==> config.mk <==
export PLATFORM = asap7
export DESIGN_NAME = seg7_scan_driver
export DESIGN_NICKNAME = d
export VERILOG_FILES = /design/src/rtl/seg7_pkg.sv /design/src/rtl/seg7_hex_decode.sv /design/src/rtl/seg7_scan_driver.sv
export SDC_FILE = /design/constraint.sdc
export NUM_CORES = 1
export LEC_CHECK = 0
export ABC_AREA = 1
export BUFFER_PORTS_ARGS = -buffer_cell BUFx2_ASAP7_75t_R
export CORE_MARGIN = 1
export CORE_UTILIZATION = 43
export CORNER = TC
export CTS_CLUSTER_SIZE = 30
export DETAILED_ROUTE_END_ITERATION = 10
export HOLD_SLACK_MARGIN = 3.0
export PLACE_DENSITY = 0.76
export RECOVER_POWER = 25
export SLEW_MARGIN = 30
export SYNTH_ARGS = -nofsm -noshare
export SYNTH_HDL_FRONTEND = slang
export SYNTH_SLANG_ARGS = --single-unit
==> constraint.sdc <==
# times in ps, capacitances in fF
create_clock -name clk -period 340 [get_ports clk]
set_clock_uncertainty 5 [all_clocks]
set_input_delay 34 -clock clk [delete_from_list [all_inputs] [get_ports clk]]
set_output_delay 34 -clock clk [all_outputs]
set_load 1 [all_outputs]
==> src/rtl/seg7_pkg.sv <==
// Shared constants and types for the 4-digit seven-segment scan driver.
// Segment and select levels are active-low throughout.
package seg7_pkg;

    typedef enum logic {
        BLANK = 1'b0,
        ON    = 1'b1
    } phase_t;

    localparam logic [7:0] SEG_OFF = 8'hFF;
    localparam logic [3:0] SEL_OFF = 4'hF;

    // Active-high gfedcba patterns, indexed by hex nibble
    localparam logic [6:0] HEX_PAT [16] = '{
        7'h3F, 7'h06, 7'h5B, 7'h4F,
        7'h66, 7'h6D, 7'h7D, 7'h07,
        7'h7F, 7'h6F, 7'h77, 7'h7C,
        7'h39, 7'h5E, 7'h79, 7'h71
    };

endpackage

==> src/rtl/seg7_hex_decode.sv <==
// Combinational hex nibble plus decimal point to active-low segment byte
// in {dp,g,f,e,d,c,b,a} order.
module seg7_hex_decode (
    input  logic [3:0] nibble,
    input  logic       dp,
    output logic [7:0] seg
);

    import seg7_pkg::*;

    always_comb begin
        seg = ~{dp, HEX_PAT[nibble]};
    end

endmodule

==> src/rtl/seg7_scan_driver.sv <==
// Round-robin 4-digit scan driver with per-slot blanking and a
// frame-coherent shadow/active register pair for display content.
module seg7_scan_driver #(
    parameter int unsigned DWELL_CYCLES = 100000,
    parameter int unsigned BLANK_CYCLES = 1000
) (
    input  logic        clk,
    input  logic        rst_n,
    input  logic        wr_valid,
    output logic        wr_ready,
    input  logic [15:0] wr_value,
    input  logic [3:0]  wr_dp,
    input  logic [3:0]  wr_en,
    output logic [7:0]  io_seg,
    output logic [3:0]  io_sel,
    output logic        frame_start
);

    import seg7_pkg::*;

    localparam int unsigned CW = (DWELL_CYCLES > 1) ? $clog2(DWELL_CYCLES) : 1;
    typedef logic [CW-1:0] cnt_t;

    localparam cnt_t LAST_CNT   = cnt_t'(DWELL_CYCLES - 1);
    localparam cnt_t BLANK_LAST = cnt_t'(BLANK_CYCLES - 1);

    logic [15:0] shadow_value;
    logic [3:0]  shadow_dp;
    logic [3:0]  shadow_en;
    logic [15:0] active_value;
    logic [3:0]  active_dp;
    logic [3:0]  active_en;
    logic        pending;

    phase_t      phase;
    logic [1:0]  idx;
    cnt_t        cnt;

    phase_t      nxt_phase;
    logic [1:0]  nxt_idx;
    cnt_t        nxt_cnt;
    logic        slot_end;
    logic        boundary;
    logic        fire;
    logic        lit_next;
    logic [3:0]  nxt_nibble;
    logic        nxt_dp;
    logic [3:0]  sel_onehot;
    logic [7:0]  dec_seg;

    assign wr_ready = ~pending;

    // cnt is the position within the current slot; phase follows from it
    always_comb begin
        slot_end  = (cnt == LAST_CNT);
        boundary  = slot_end && (idx == 2'd3);
        fire      = wr_valid && !pending;
        nxt_cnt   = cnt;
        nxt_idx   = idx;
        nxt_phase = phase;
        if (slot_end) begin
            nxt_cnt   = '0;
            nxt_idx   = idx + 2'd1;
            nxt_phase = BLANK;
        end else begin
            nxt_cnt = cnt + cnt_t'(1);
            if (cnt == BLANK_LAST) begin
                nxt_phase = ON;
            end
        end
    end

    // Outputs are computed for the upcoming state so they stay aligned
    // with the registered phase; active only changes on entry to BLANK.
    always_comb begin
        nxt_nibble = active_value[{nxt_idx, 2'b00} +: 4];
        nxt_dp     = active_dp[nxt_idx];
        lit_next   = (nxt_phase == ON) && active_en[nxt_idx];
        sel_onehot = 4'b0001 << nxt_idx;
    end

    seg7_hex_decode u_decode (
        .nibble (nxt_nibble),
        .dp     (nxt_dp),
        .seg    (dec_seg)
    );

    always_ff @(posedge clk or negedge rst_n) begin
        if (!rst_n) begin
            shadow_value <= '0;
            shadow_dp    <= '0;
            shadow_en    <= '0;
            active_value <= '0;
            active_dp    <= '0;
            active_en    <= '0;
            pending      <= 1'b0;
            phase        <= BLANK;
            idx          <= '0;
            cnt          <= '0;
            io_seg       <= SEG_OFF;
            io_sel       <= SEL_OFF;
            frame_start  <= 1'b0;
        end else begin
            phase       <= nxt_phase;
            idx         <= nxt_idx;
            cnt         <= nxt_cnt;
            frame_start <= boundary;
            io_sel      <= lit_next ? ~sel_onehot : SEL_OFF;
            io_seg      <= lit_next ? dec_seg : SEG_OFF;

            if (fire) begin
                shadow_value <= wr_value;
                shadow_dp    <= wr_dp;
                shadow_en    <= wr_en;
                pending      <= 1'b1;
            end else if (boundary && pending) begin
                active_value <= shadow_value;
                active_dp    <= shadow_dp;
                active_en    <= shadow_en;
                pending      <= 1'b0;
            end
        end
    end

endmodule

# Word level (Yosys, flattened, before mapping)
# Memory sizes are Yosys's and may differ from the RTL's.
# Index checks and enable logic that the tools add are counted.
# totals
regBits,82
mem_bits_ro,112
in_bits,27
wordCells,49
out_inout_bits,14
memories,1
# mem_list
memory,words,width,read_ports,rd_clocked_by_memory_dff,write_ports,line,rtl
(name not given),16,7,1,0,0,seg7_hex_decode.sv:12,"seg = ~{dp, HEX_PAT[nibble]};"
# op_classes
n_eq_ne,3
muxes,14
n_reduce_logical,7
bitwise,5
shifts,2
n_addsub,2
n_lt_le_gt_ge,2
# op_table
cell,count
17-bit by 1-bit adder with 17-bit output (second input constant),1
17-bit by 10-bit == test with 1-bit output (second input constant),1
17-bit == test (second input constant),1
17-bit 2-to-1 mux,1
16-bit by 5-bit indexed part select with 4-bit output,1
7-bit 2-to-1 mux,2
8-bit 2-to-1 mux,1
8-bit inverter,1
1-bit 2-to-1 mux,6
5-bit greater-or-equal comparator (second input constant),1
4-bit inverter with 5-bit output,1
1-bit binary-select mux with 2-bit select,2
1-bit logical AND,4
4-bit 2-to-1 mux,1
4-bit inverter,1
1-bit by 2-bit << shifter with 4-bit output (first input constant),1
2-bit by 3-bit < comparator with 1-bit output (second input constant),1
2-bit by 1-bit adder with 2-bit output (second input constant),1
2-bit == test (second input constant),1
2-bit 2-to-1 mux,1
1-bit inverter,2
2-bit AND reduction,1
2-bit nonzero test,1
1-bit logical NOT,1

# Logic depth before layout (Yosys ltp)
# Gate-level depths: netlist of the first run.
# depth
depth_word,9
depth_mapped,15
ltp_nobuf,14

# By module
# From an unflattened synthesis of the first run, not the netlist that was laid out.
# unflattened
cells_unflattened,431
hier_area_um2,63.613
# by_module_without_submodules
mod,seq_area_each_um2,area_per_inst_um2,cells_each,n_inst
seg7_scan_driver,31.085,59.049,389,1
seg7_hex_decode,0.000,4.564,42,1

# Worst setup path before layout of the first run
# Ideal clock, no wire load.
# synth_timing
path_kind,register to register
start,reg cnt[12]
end,reg io_seg[0]
n_path_buf,1
period_less_slack_ps,381.5
path_stages_with_launch,12
path_slack_ps,-41.5
setup_time_ps,23.6
t_required_ps,311.4
arrival_ps,352.9
cell_sequence,DFFASRHQNx1 -> NAND3x1 -> NOR3x1 -> NAND3x1 -> BUFx2 -> AO21x1 -> AOI21x1 -> NOR2x2 -> NAND2x1 -> NAND2x1 -> OAI21x1 -> OAI21x1
# synth_between
elab_chain_cells,9
elab_cells_between_ends,15
classes_between,eq/ne: 2; shift: 1; mux: 8; bitwise: 2; reduce/logical: 1; memory: 1
# synth_rtl
element,line,rtl
"start, declared",seg7_scan_driver.sv:37,cnt_t cnt;
"start signal, assigned",seg7_scan_driver.sv:106,cnt <= nxt_cnt;
17-bit == test,seg7_scan_driver.sv:55,slot_end = (cnt == LAST_CNT);
2-bit 2-to-1 mux,seg7_scan_driver.sv:61,if (slot_end) begin
16-bit by 5-bit indexed part select with 4-bit output,seg7_scan_driver.sv:76,"nxt_nibble = active_value[{nxt_idx, 2'b00} +: 4];"
4-bit inverter with 5-bit output (not written as such),seg7_hex_decode.sv:12,
memory 16 x 7 bit,--,
7-bit 2-to-1 mux (not written as such) (2 in a row),seg7_hex_decode.sv:12,
8-bit inverter,seg7_hex_decode.sv:12,
8-bit 2-to-1 mux *,seg7_scan_driver.sv:109,io_seg <= lit_next ? dec_seg : SEG_OFF;
"end signal, assigned",seg7_scan_driver.sv:109,
"end, declared",seg7_scan_driver.sv:14,"output logic [7:0] io_seg,"
# Every way passes the cells marked *; elsewhere a longest branch is shown, timed or not. The select of a mux whose other input is x is not followed.
# A chain may end at the register's enable or synchronous reset.

# Worst setup path after layout of the first run
# layout_timing
start,reg cnt[7]
end,reg io_seg[2]
# Same word-level chain as after synthesis.

==> summary.txt, run 1 <==
Run status
  • Status: finished, violations left
  • Violated checks: setup timing

Clock tree
  • Worst skew pair latency: approximately 64 ps
  • CTS tree: done
  • Clock-pin slew on the worst setup and hold paths: 23 ps
  • CTS Sinks: 82
  • Root cell of the clock tree: BUFx4
  • H-Tree Depth: 3
  • Num CTS Buffers: 9
  • CTS Buffer Depth: 2

Cells and area
  • Post-route cell area: approximately 82 sq um
  • Area grow syn2layout: 35.11%
  • Nets: about 670
  • Diode count: 0
  • Post-layout util: ~60%
  • Share of cells above drive strength 1: 35.71%
  • Fill cells: about 670

Floorplan
  • # IOs: just over 40
  • Core area: 137.3 sq um
  • DIE HEIGHT: approximately 14 um
  • Die area: 193.0 sq um
  • Starting Density: between 40 and 50%
  • Row cnt: 43
  • Die width: 13.89 um

Yosys
  • Post-synth top area cell: DFFASRHQNx1
  • Synthesized area: between 60 and 70 sq um
  • Area share of the largest cell type after synthesis: about half
  • Post-synth top cells: DFFASRHQNx1 (82), AO21x1 (59), NOR2x1 (51)
  • Synth Warn #: 1
  • Sequential fraction of the synthesis area: slightly above 50%
  • Synth unique cells: 27
  • Top post-synthesis cells by area: DFFASRHQNx1 (51%), AO21x1 (8.5%), OAI21x1 (8.2%)
  • Post-synth ARST share: between 90% and 100%
  • Syn Area/Cell: ~0.15 sq um
  • Dominant cell by count in the synthesized netlist: DFFASRHQNx1
  • Cell count after synthesis: approximately 400
  • Main synth FF type: DFFASRHQNx1
  • #FFs+latches synth: 82

Global routing
  • Largest net degree at the start of global routing: between 40 and 50
  • Congestion Overflow GR: 0
  • First-pass GRT wire length: roughly 1900 um
  • Vias in the first global route: between 3000 and 4000
  • All-Layer GR Usage: approximately 7.5%

Power and ir drop
  • Sw frac: between 30% and 40%
  • Combinational power share: 15.3%
  • Peak supply drop: 2.670 mV
  • Power share of the sequential group: roughly 50%
  • Clock power share: between 30% and 40%
  • P_sw: about 160 uW
  • Pint: ~380 uW
  • Lkg Pwr: about 70 nW
  • Power, Total: between 500 and 600 uW
  • Pwr/cell area: 6603 nW/um^2

STA
  • Slew @ Worst Pin: between 150 and 200 ps
  • Relative slew margins: around 45%
  • Period minus WS final: about 360 ps
  • Final Hold Vio Count: 0
  • Fin worst setup slack: -23.29 ps
  • Fmax: 2753 MHz
  • RSZ-0062 raised after global routing: yes
  • Final max-slew violation count: 0
  • Crit share post-route: 106.9%
  • Setup TNS: -201.6 ps
  • Hold WS: approximately 4.8 ps
  • Endpoints failing setup: 12

Critical path
  • Worst Setup End Kind: flop
  • Crit Path Category: flop to flop
  • Worst Path Required: 380 ps
  • R2r startpoint: cnt[7]$_DFF_PN0_
  • Arr. time, crit path: just over 400 ps
  • Worst Path Max Fanout: 8
  • Startpoint Class: flop
  • CP Launch Point: cnt[7]$_DFF_PN0_

Placed design
  • Port bufs: 40
  • Hpwl dp: around 800 um
  • Global placement routability congestion: about 0.55
  • Cell Area, Placed: around 73 sq um

Route
  • Routed wl M4: around 96 um
  • Vias per Instance: ~5.9
  • Initial DRT Pass Iterations: 4
  • Routed WL per cell: about 1.6 um
  • WL final: about 1200 um
  • Drt drc: 0
  • Vias: about 4300
  • Post-DRT Antenna Nets: 0
  • M2 wire length: roughly 440 um
  • DRT iter0 DRCs: ~140
  • M3 WL: roughly 600 um
  • Highest routed layer: M5

Worst hold path
  • Worst hold path class: input pin to asynchronous set/reset pin

Run
  • Max-Cap Viols: 0
power groups by stage:
| stage | Combinational, mW | Sequential [mW] | Clock (mW) |
|---|---|---|---|
| floorplan | 0.0576 | 0.275 | 0 |
| global placement | 0.0713 | 0.279 | 0 |
| detailed placement | 0.0728 | 0.279 | 0 |
| CTS | 0.0828 | 0.273 | 0.190 |
| global route | 0.0882 | 0.275 | 0.198 |
| finish | 0.0833 | 0.273 | 0.187 |
logic make-up (layout without fill, tap and decap cells):
family                    after synthesis  after routing  share of synthesized area (%)
xor gates and xnor gates               11             11                          2.900
DFF                                    82             82                          51.10
and+or+nand+nor                       116            118                          19.53
other                                   1             82                        0.07191
AOI/OAI and AO/OA                     125            125                          21.02
buffers and inverters                  63            226                          5.369
worst max-delay path, cell delays in order (launching register included):
cell and delay (ps):
DFFASRHQNx1 62, INVx2 18, NAND3x2 26, NOR3x1 25, BUFx3 25, AOI21x1 13
BUFx6f 25, NOR3x1 20, OAI21x1 21, NAND2x2 20, BUFx3 25, OR4x1 40
NAND2x1 15
stage by stage:
step | cells | setup slack (ps)
5_1_grt | 730 | -37.46
3_5_place_dp | 634 | -31.60
3_3_place_gp | 634 | -19.55
6_report | 730 | -23.29
4_1_cts | 715 | -23.32
2_1_floorplan | 479 | -29.41
final timing paths:
| path | to | slack (ps) | cells past startpoint |
|---|---|---|---|
| setup / recovery | io_seg[2]$_DFF_PN1_ | -23 | 12 |
| hold / removal | idx[1]$_DFF_PN0_ | 5 | 3 |
| min in group clk | shadow_value[14]$_DFFE_PN0P_ | 14 | 4 |
| hold reg to reg | active_value[1]$_DFFE_PN0P_ | 49 | 1 |
| max in group asynchronous | shadow_value[3]$_DFFE_PN0P_ | 199 | 4 |
| setup reg to reg | io_seg[2]$_DFF_PN1_ | -23 | 12 |
placed cells by master, fill, tap and decap left out, types with 7 or more instances in the layout:
| cell type | count |
|---|---|
| BUFx2 | 95 |
| DFFASRHQNx1 | 82 |
| TIEHIx1 | 82 |
| AO21x1 | 59 |
| BUFx3 | 57 |
| NOR2x1 | 51 |
| OAI21x1 | 43 |
| INVx1 | 41 |
| AOI21x1 | 18 |
| NAND2x1 | 10 |
| NAND2x2 | 10 |
| XOR2x2 | 10 |
| BUFx4 | 9 |
| BUFx6f | 9 |
| INVx2 | 8 |
| AND3x1 | 7 |
| NOR3x1 | 7 |
sequential cells by signal, indices dropped and copies added (netlist names), 4 cells and up:
| name | flops |
|---|---|
| active_en | 4 |
| shadow_dp | 4 |
| shadow_value | 16 |
| shadow_en | 4 |
| active_value | 16 |
| io_seg | 8 |
| active_dp | 4 |
| cnt | 17 |
| io_sel | 4 |
timing repair:
action / 4_1_cts / 5_1_grt
setup buffers: 14 / 13
hold buffers: 51 / 0
endpoints found under the setup margin: 14 / 23
endpoints found under the hold margin: 37 / 0
cloned: 1 / 2
resized for setup: 5 / 10
pin swaps: 19 / 14
cell type report:
class	count	area (sq um)	area share, %
well taps	86	2.508	3.051
flip-flops and latches	82	31.08	37.82
inverters	50	2.333	2.838
clock buffers	13	1.604	1.951
clock inverters	2	0.2041	0.2484
repair buffers	161	13.36	16.25
multi-input cells	254	27.51	33.48
tie cells	82	3.587	4.364
metal layers:
layer	vias to the layer above	global-route usage [%]
M7	-	0
M6	0	0
M5	0	2.440
M4	21	2.277
M3	195	15.14
M2	2363	17.02
M1	1701	-
Note: power is estimated with default switching activity, not from simulation.
==> inputs of run 2 (changes only) <==
CAP_MARGIN = 30   (was not set)
CORE_ASPECT_RATIO = 2   (was not set)
==> summary.txt, run 2 (synthesis gave the netlist of run 1 again) <==
STA
  • Fin worst setup slack: -27.29 ps
  • Fmax: around 2700 MHz
  • RSZ-0062 raised after global routing: yes
  • Slew @ Worst Pin: 381.9 ps
  • Setup TNS: -229.7 ps
  • Hold WS: between 10 and 15 ps
  • Period minus WS final: ~370 ps
  • Final max-slew violation count: 83
  • Relative slew margins: -19.35%
  • Crit share post-route: 108.0%
  • Final Hold Vio Count: 0
  • Endpoints failing setup: 12

Critical path
  • Worst-path cell chain: NOR2x2, NAND2x2, NOR3x1, NAND3x1, BUFx6f, AO21x1, AOI21x1, BUFx6f, NOR2x2, NAND2x2, NAND2x2, OAI21x1, OAI21x1
  • Arr. time, crit path: between 400 and 500 ps
  • Slowest stage delay, CP: between 70 and 80 ps
  • Startpoint Class: flop
  • Crit Path Category: flop to flop
  • Worst Path Required: around 380 ps
  • Worst Setup End Kind: flop
  • Slowest cell on the critical path: DFFASRHQNx1
  • Cell family with most CP delay: simple AND/OR/NAND/NOR gates
  • Crit path buf inv count: 2
  • Crit path top cell by count: NAND2x2
  • Worst Path Max Fanout: 10

Clock tree
  • H-Tree Depth: 3
  • Worst skew pair latency: around 65 ps
  • Root cell of the clock tree: BUFx4
  • CTS Buffer Depth: 2
  • Clock-pin slew on the worst setup and hold paths: between 20 and 30 ps
  • Num CTS Buffers: 9
  • CTS tree: done
  • CTS Sinks: roughly 80

Power and ir drop
  • Peak supply drop: approximately 2.1 mV
  • Power, Total: approximately 530 uW
  • Lkg Pwr: 69.99 nW
  • Pwr/cell area: about 6400 nW/um^2

Global routing
  • Vias in the first global route: 4127
  • Congestion Overflow GR: 0
  • All-Layer GR Usage: 6.900%
  • Largest net degree at the start of global routing: a little over 80
  • First-pass GRT wire length: between 1500 and 2000 um

Placed design
  • Placed insts: between 600 and 700
  • Cell Area, Placed: about 75 sq um
  • Global placement routability congestion: around 0.55
  • Hpwl dp: 754 um
  • Setup Slack @ Placement: -39.18 ps
  • Port bufs: 40

Floorplan
  • Core area: around 140 sq um
  • Row cnt: just over 60
  • Starting Density: 43.41%
  • Die width: between 10 and 15 um
  • DIE HEIGHT: ~19 um
  • Die area: ~200 sq um
  • # IOs: 41

Route
  • Routed wl M4: roughly 67 um
  • Drt drc: 0
  • WL final: 1055 um
  • Initial DRT Pass Iterations: 3
  • Post-DRT Antenna Nets: 0
  • M3 WL: roughly 600 um
  • Routed WL per cell: around 1.4 um
  • Vias: between 4000 and 5000
  • DRT iter0 DRCs: 75
  • M2 wire length: approximately 370 um
  • Vias per Instance: about 5.5

Cells and area
  • Share of cells above drive strength 1: roughly a third
  • Most flops, register: cnt
  • Diode count: 0
  • Fill cells: 668
  • Number of flip-flops in the largest register: 17
  • Cell Count, Final, Fillers Out: about 770
  • Post-layout util: between 50 and 60%
  • Most frequent cells in the layout: BUFx2 (93), DFFASRHQNx1 (82), TIEHIx1 (82)
  • Area grow syn2layout: 36.46%
  • Most common cell after layout, fill and taps aside: BUFx2
  • Post-route cell area: 83.00 sq um
  • Nets: roughly 660
  • Biggest regs: cnt (17), active_value (16), shadow_value (16)

Run status
  • Violated checks: slew limit, setup timing
  • Status: finished, violations left

Run
  • Max-Cap Viols: 0

Worst hold path
  • Worst hold path class: input pin to flop
[run 2: cell count changes in the layout (fill, tap and decap cells not counted), sizes merged]
cell  before  now
BUF      174  168
INV       52   56
NOR2      57   56
[run 2: layout make-up]
| cell class | count | area [sq um] | share of cell area [%] |
|---|---|---|---|
| clock buffer | 10 | 1.094 | 1.317 |
| inverter | 50 | 2.333 | 2.810 |
| multi-input combinational | 253 | 27.40 | 33.01 |
| clock inverter | 6 | 0.6124 | 0.7377 |
| tap | 124 | 3.616 | 4.356 |
| tie | 82 | 3.587 | 4.321 |
| timing repair buffer | 158 | 13.28 | 16.00 |
| sequential | 82 | 31.08 | 37.45 |
[run 2: final timing paths]
check | slack [ps] | from | to | depth (start not counted)
max | -27 | cnt[1]$_DFF_PN0_ | io_seg[3]$_DFF_PN1_ | 13
min | 14 | wr_value[12] | shadow_value[12]$_DFFE_PN0P_ | 4
max reg2reg | -27 | cnt[1]$_DFF_PN0_ | io_seg[3]$_DFF_PN1_ | 13
min reg2reg | 49 | shadow_value[9]$_DFFE_PN0P_ | active_value[9]$_DFFE_PN0P_ | 1
max in group asynchronous | 117 | rst_n | io_sel[1]$_DFF_PN1_ | 4
min in group asynchronous | 78 | rst_n | cnt[11]$_DFF_PN0_ | 4
[run 2: repair_timing]
item	CTS	global route
gates resized for setup	9	10
pin swaps	13	15
setup endpoints to repair	16	23
hold buffers	50	0
setup buffers	8	4
endpoints found under the hold margin	105	0
cloned	1	2
[run 2: routing by layer]
| metal | vias up | GRT usage [%] | part of all wire [%] |
|---|---|---|---|
| M3 | 141 | 15.42 | 57 |
| M6 | 0 | 0 | 0 |
| M2 | 2331 | 13.97 | 35 |
| M4 | 18 | 2.232 | 6.4 |
| M7 | - | 0 | 0 |
| M1 | 1693 | - | - |
| M5 | 0 | 1.803 | 1.7 |
[run 2: worst min-delay path, stage by stage]
cell and delay [ps]:
BUFx2 15, BUFx2 17, BUFx2 17, AO21x1 19
[run 2: report_power, final]
part | internal, mW | total (mW) | switching, mW | leakage (nW)
Combinational | 0.0448 | 0.0829 | 0.0380 | 54.6
Sequential | 0.244 | 0.273 | 0.0290 | 13.3
Clock | 0.0681 | 0.177 | 0.109 | 2.08
Total | 0.357 | 0.533 | 0.176 | 70.0
